`config.mk`:
```
export PLATFORM = ihp-sg13g2
export DESIGN_NAME = display_arbiter
export DESIGN_NICKNAME = d
export VERILOG_FILES = /design/src/rtl/display_arbiter.sv
export SDC_FILE = /design/constraint.sdc
export NUM_CORES = 1
export LEC_CHECK = 0
export BUFFER_PORTS_ARGS = -buffer_cell sg13g2_buf_2
export CORE_ASPECT_RATIO = 2
export CORE_MARGIN = 22
export CORE_UTILIZATION = 40
export DETAILED_ROUTE_END_ITERATION = 16
export HOLD_SLACK_MARGIN = 0.12
export PLACE_DENSITY = 0.59
export SYNTH_ARGS = -nofsm -noshare
export SYNTH_HDL_FRONTEND = slang
export SYNTH_SLANG_ARGS = --single-unit
```
`constraint.sdc`:
```
create_clock -name CLK -period 2.56 [get_ports CLK]
set_clock_uncertainty 0.2 [all_clocks]
set_input_delay 0.256 -clock CLK [delete_from_list [all_inputs] [get_ports CLK]]
set_output_delay 0.256 -clock CLK [all_outputs]
set_load 0.005 [all_outputs]
```
`src/rtl/display_arbiter.sv`:
```
// Two-requester display arbiter driving a multiplexed two-digit active-low
// 7-segment display with blanking and a minimum grant tenure in refresh slots.
module display_arbiter #(
  parameter int REFRESH_DIV  = 5000,
  parameter int BLANK_CYCLES = 16,
  parameter int HOLD_SLOTS   = 200
) (
  input  logic       CLK,
  input  logic       RST_N,
  input  logic       req_a,
  input  logic       req_b,
  input  logic [7:0] data_a,
  input  logic [7:0] data_b,
  output logic       grant_a,
  output logic       grant_b,
  output logic [6:0] seg,
  output logic       ca
);

  typedef enum logic [1:0] {
    IDLE  = 2'd0,
    GNT_A = 2'd1,
    GNT_B = 2'd2
  } state_e;

  localparam logic [15:0] PRESC_LAST = 16'(REFRESH_DIV - 1);
  localparam logic [15:0] BLANK_END  = 16'(BLANK_CYCLES);
  localparam logic [9:0]  HOLD_MAX   = 10'(HOLD_SLOTS);
  localparam logic [6:0]  SEG_OFF    = 7'h7F;

  state_e      state_q, state_d;
  logic        last_q, last_d;         // 1 = B was granted most recently
  logic [15:0] presc_q, presc_d;
  logic [9:0]  hold_q, hold_d;
  logic        ca_q, ca_d;
  logic [6:0]  seg_q, seg_d;
  logic [7:0]  disp_q, disp_d;
  logic        grant_a_q, grant_a_d;
  logic        grant_b_q, grant_b_d;

  logic        slot_tick;
  logic        hold_done;
  logic        entry;
  logic        blank;
  logic [3:0]  nibble;

  function automatic logic [6:0] glyph(input logic [3:0] n);
    case (n)
      4'h0: glyph = 7'h40;
      4'h1: glyph = 7'h79;
      4'h2: glyph = 7'h24;
      4'h3: glyph = 7'h30;
      4'h4: glyph = 7'h19;
      4'h5: glyph = 7'h12;
      4'h6: glyph = 7'h02;
      4'h7: glyph = 7'h78;
      4'h8: glyph = 7'h00;
      4'h9: glyph = 7'h10;
      4'hA: glyph = 7'h08;
      4'hB: glyph = 7'h03;
      4'hC: glyph = 7'h46;
      4'hD: glyph = 7'h21;
      4'hE: glyph = 7'h06;
      default: glyph = 7'h0E;
    endcase
  endfunction

  // NOTE: every signal assigned here gets a default first so no latch is inferred.
  always_comb begin
    slot_tick = (presc_q == PRESC_LAST);
    hold_done = (hold_q == HOLD_MAX);
    presc_d   = slot_tick ? 16'd0 : presc_q + 16'd1;
    ca_d      = ca_q ^ slot_tick;

    state_d = state_q;
    case (state_q)
      IDLE: begin
        if (req_a && req_b) state_d = last_q ? GNT_A : GNT_B;
        else if (req_a)     state_d = GNT_A;
        else if (req_b)     state_d = GNT_B;
      end
      GNT_A: begin
        if (hold_done) begin
          if (req_b)       state_d = GNT_B;
          else if (!req_a) state_d = IDLE;
        end
      end
      GNT_B: begin
        if (hold_done) begin
          if (req_a)       state_d = GNT_A;
          else if (!req_b) state_d = IDLE;
        end
      end
      default: state_d = IDLE;
    endcase

    entry  = (state_d != IDLE) && (state_d != state_q);
    last_d = entry ? (state_d == GNT_B) : last_q;

    hold_d = hold_q;
    if (entry)                       hold_d = 10'd0;
    else if (slot_tick && !hold_done) hold_d = hold_q + 10'd1;

    // A direct switch shows the new owner's byte from its first granted cycle.
    disp_d = disp_q;
    if (entry && state_q != IDLE)        disp_d = (state_d == GNT_A) ? data_a : data_b;
    else if (state_q == GNT_A && req_a)  disp_d = data_a;
    else if (state_q == GNT_B && req_b)  disp_d = data_b;

    grant_a_d = (state_d == GNT_A);
    grant_b_d = (state_d == GNT_B);

    nibble = ca_d ? disp_d[7:4] : disp_d[3:0];
    blank  = (state_d == IDLE) || (presc_d < BLANK_END) || (presc_d == PRESC_LAST);
    seg_d  = blank ? SEG_OFF : glyph(nibble);
  end

  // NOTE: sequential state uses non-blocking assignments only.
  always_ff @(posedge CLK) begin
    if (!RST_N) begin
      state_q   <= IDLE;
      last_q    <= 1'b1;
      presc_q   <= 16'd0;
      hold_q    <= 10'd0;
      ca_q      <= 1'b0;
      seg_q     <= SEG_OFF;
      disp_q    <= 8'h00;
      grant_a_q <= 1'b0;
      grant_b_q <= 1'b0;
    end else begin
      state_q   <= state_d;
      last_q    <= last_d;
      presc_q   <= presc_d;
      hold_q    <= hold_d;
      ca_q      <= ca_d;
      seg_q     <= seg_d;
      disp_q    <= disp_d;
      grant_a_q <= grant_a_d;
      grant_b_q <= grant_b_d;
    end
  end

  assign grant_a = grant_a_q;
  assign grant_b = grant_b_q;
  assign seg     = seg_q;
  assign ca      = ca_q;

endmodule

```
==> flow_summary.json <==
{
  "status": "finished, final reports clean",
  "syn_inst": 303,
  "drt-total-wl_um": 8013,
  "min_from": "hold_q[7]",
  "fp.coreArea_um2": 11610,
  "post_cts_resized": 0,
  "drc": 0,
  "area_growth_pct": 16.12,
  "track_usage_pct": 4.913,
  "h-tree-depth": 3,
  "postCtsSetupBuffers": 0,
  "syn_area_um2": 4737,
  "ant_nets": 0,
  "path_clk_slew_ns": 0.03,
  "placed_cells": 374,
  "cts-root-buf": "buf_8",
  "synthSimpleGateAreaFrac_pct": 25.13,
  "path_class": "register to register",
  "final_core_util_pct": 47.38,
  "grtUsagemetal4_pct": 0,
  "period_needed_ns": 2.213,
  "intPower_mw": 1.289,
  "ys_seq_area_share_pct": 46.54,
  "ys_ff_latch": 45,
  "ioPinCount": 30,
  "n_antenna_cell": 0,
  "cts_buffers": 9,
  "fin_crit_sh_pct": 86.46,
  "dieArea_um2": 23940,
  "worst_slew_pin_slew_ns": 0.3970,
  "drt-initial-drc-count": 64,
  "die_height_um": 197.9,
  "cts_hold_buf": 1,
  "clkLatencyLatePin_ns": 0.17,
  "die_x_um": 121.0,
  "drv_slew": 0,
  "grt_busiest_layer": "Metal2",
  "grtUsagemetal3_pct": 6.453,
  "place_area_um2": 5256,
  "slowest_delay_ns": 0.33,
  "tns_ns": 0,
  "gr-usage-metal2_pct": 14.10,
  "grt_pass1_wl_um": 12640,
  "finalHoldViolCount": 0,
  "setup_slack_ns": 0.3467,
  "max_slew_margin_pct": 84.17,
  "crit_family": "simple AND/OR/NAND/NOR gates",
  "total_power_mw": 1.568,
  "crit_slowest_cell": "o21ai_1",
  "p_seq_share_pct": 61.8,
  "grt_max_degree": 9,
  "antenna_found_initial": 0,
  "crit_start": "presc_q[0]",
  "nWellTaps": 0,
  "cp.required_ns": 2.40,
  "gr-total-overflow": 0,
  "final_cell_mix": "dfrbpq_1, tiehi, nor2_1, inv_1, buf_2",
  "cts_tree": "built",
  "rsz0062_at_grt": "false",
  "drive_gt1_share_pct": 11.89,
  "nets": 406,
  "fmaxAchievable_mhz": 451.8,
  "instances_no_fill": 387,
  "viasPerCell": 5.413,
  "synth_mux_area_share_pct": 2.413,
  "ctsLongestPathBuffers": 2,
  "critPathArrivalTime_ns": 2.05,
  "worstReg2RegStart": "presc_q[0]",
  "hold_ws_ns": 0.1352,
  "yosysTopAreaCellShare_pct": 46.54,
  "switchingPower_mw": 0.2793,
  "path_max_fanout": 7,
  "wl_per_cell_um": 20.71,
  "clock_sinks": 45,
  "yosysUniqueCellTypes": 32,
  "worstPathCellList": "and4_1 -> and4_1 -> buf_1 -> nand3_1 -> xor2_1 -> nor2_1 -> mux2_1 -> o21ai_1 -> a21oi_1 -> o21ai_1",
  "hold_path.class": "register to register",
  "worstSetupEndpointType": "register",
  "drv_fanout": 0,
  "synth_top_cells_by_area": "dfrbpq_1, nor2_1, xor2_1, xnor2_1, a21oi_1",
  "setup_violations": 0,
  "p_per_area_nw_per_um2": 285.1,
  "vias": 2095,
  "cp.buffers_inverters": 1,
  "dpl.hpwl_um": 6352,
  "p_clk_share_pct": 28.3,
  "synth_comb_area_leader": "simple AND/OR/NAND/NOR gates",
  "fin_area_um2": 5501,
  "initial_core_util_pct": 40.80,
  "cap_violations": 0,
  "grt_pass1_vias": 2074,
  "p_sw_share_pct": 17.81,
  "synth_xor_area_share_pct": 8.273,
  "rows": 40,
  "yosysTopAreaCell": "dfrbpq_1",
  "place_congestion": 0.5073,
  "ir_worst_vdd_mv": 2.205,
  "yosysWarnings": 1,
  "worst_setup_path_start_kind": "register",
  "port_buffers": 29,
  "syn_avg_cell_area_um2": 15.63,
  "synth_compound_area_share_pct": 11.37,
  "p_leak_nw": 396.0,
  "comb_power_share_pct": 9.9,
  "pre_cts_ws_ns": 0.3438,
  "drt-pass1-iter-count": 4
}
## cell type report
type / instances / area (um2)
clock buffer: 9 / 212.3
inverter: 27 / 147.0
tie: 45 / 326.6
sequential: 45 / 2205
clock inverter: 3 / 16.33
timing repair buffer: 41 / 359.3
multi-input combinational: 217 / 2235
fill: 732 / 6111
## path summary, 6_finish.rpt
kind | cells past startpoint | to | slack, ns
setup / recovery | 10 | seg[2] | 0.35
hold / removal | 2 | hold_q[7] | 0.14
setup reg to reg | 10 | seg[2] | 0.35
hold reg to reg | 2 | hold_q[7] | 0.14
## metal layers
layer   vias to the layer above  routed length, um
Metal1                     1174                  -
Metal2                      898               5054
Metal3                       23               2876
Metal4                        0                 82
Metal5                        -                  0
## cells in the mapped netlist (all sizes together)
library cell,number
and2,14
dfrbpq,45
nor3,4
nor4,3
inv,27
or4,2
nand3b,2
xor2,14
and3,3
and4,5
or2,6
buf,13
nand3,9
nor2,36
o21ai,19
a21oi,21
nand2,18
a22oi,5
nand2b,16
xnor2,13
nor2b,8
mux2,6
nand4,5
a221oi,8
tiehi,1
## worst register-to-register path: cells and delay by family (launching register included)
family                 cells  stage delay [ns]
buffers and inverters      1             0.14
multiplexers               1             0.17
XOR/XNOR                   1             0.14
AO/OA/AOI/OAI              3             0.49
flip-flops                 1             0.24
AND/OR/NAND/NOR            4             0.68
## kinds of logic (layout without fill, tap and decap cells)
group | Yosys count | in the layout
XOR/XNOR | 27 | 27
buffers and inverters | 40 | 80
AND/OR/NAND/NOR | 131 | 131
other | 1 | 45
AO/OA/AOI/OAI | 53 | 53
flip-flops | 45 | 45
multiplexers | 6 | 6
## flip-flops by register name (all words and copies together), names as in the netlist
register / count
hold_q: 10
disp_q: 8
ca: 1
last_q: 1
state_q: 2
presc_q: 16
seg: 7
## power groups by stage
| stage | Clock, mW | Combinational [mW] | Sequential, mW |
|---|---|---|---|
| floorplan | 0 | 0.123 | 0.975 |
| global placement | 0 | 0.151 | 0.978 |
| detailed placement | 0 | 0.152 | 0.978 |
| CTS | 0.459 | 0.154 | 0.970 |
| global route | 0.479 | 0.173 | 0.971 |
| finish | 0.444 | 0.155 | 0.970 |
(Power assumes the default switching activity.)
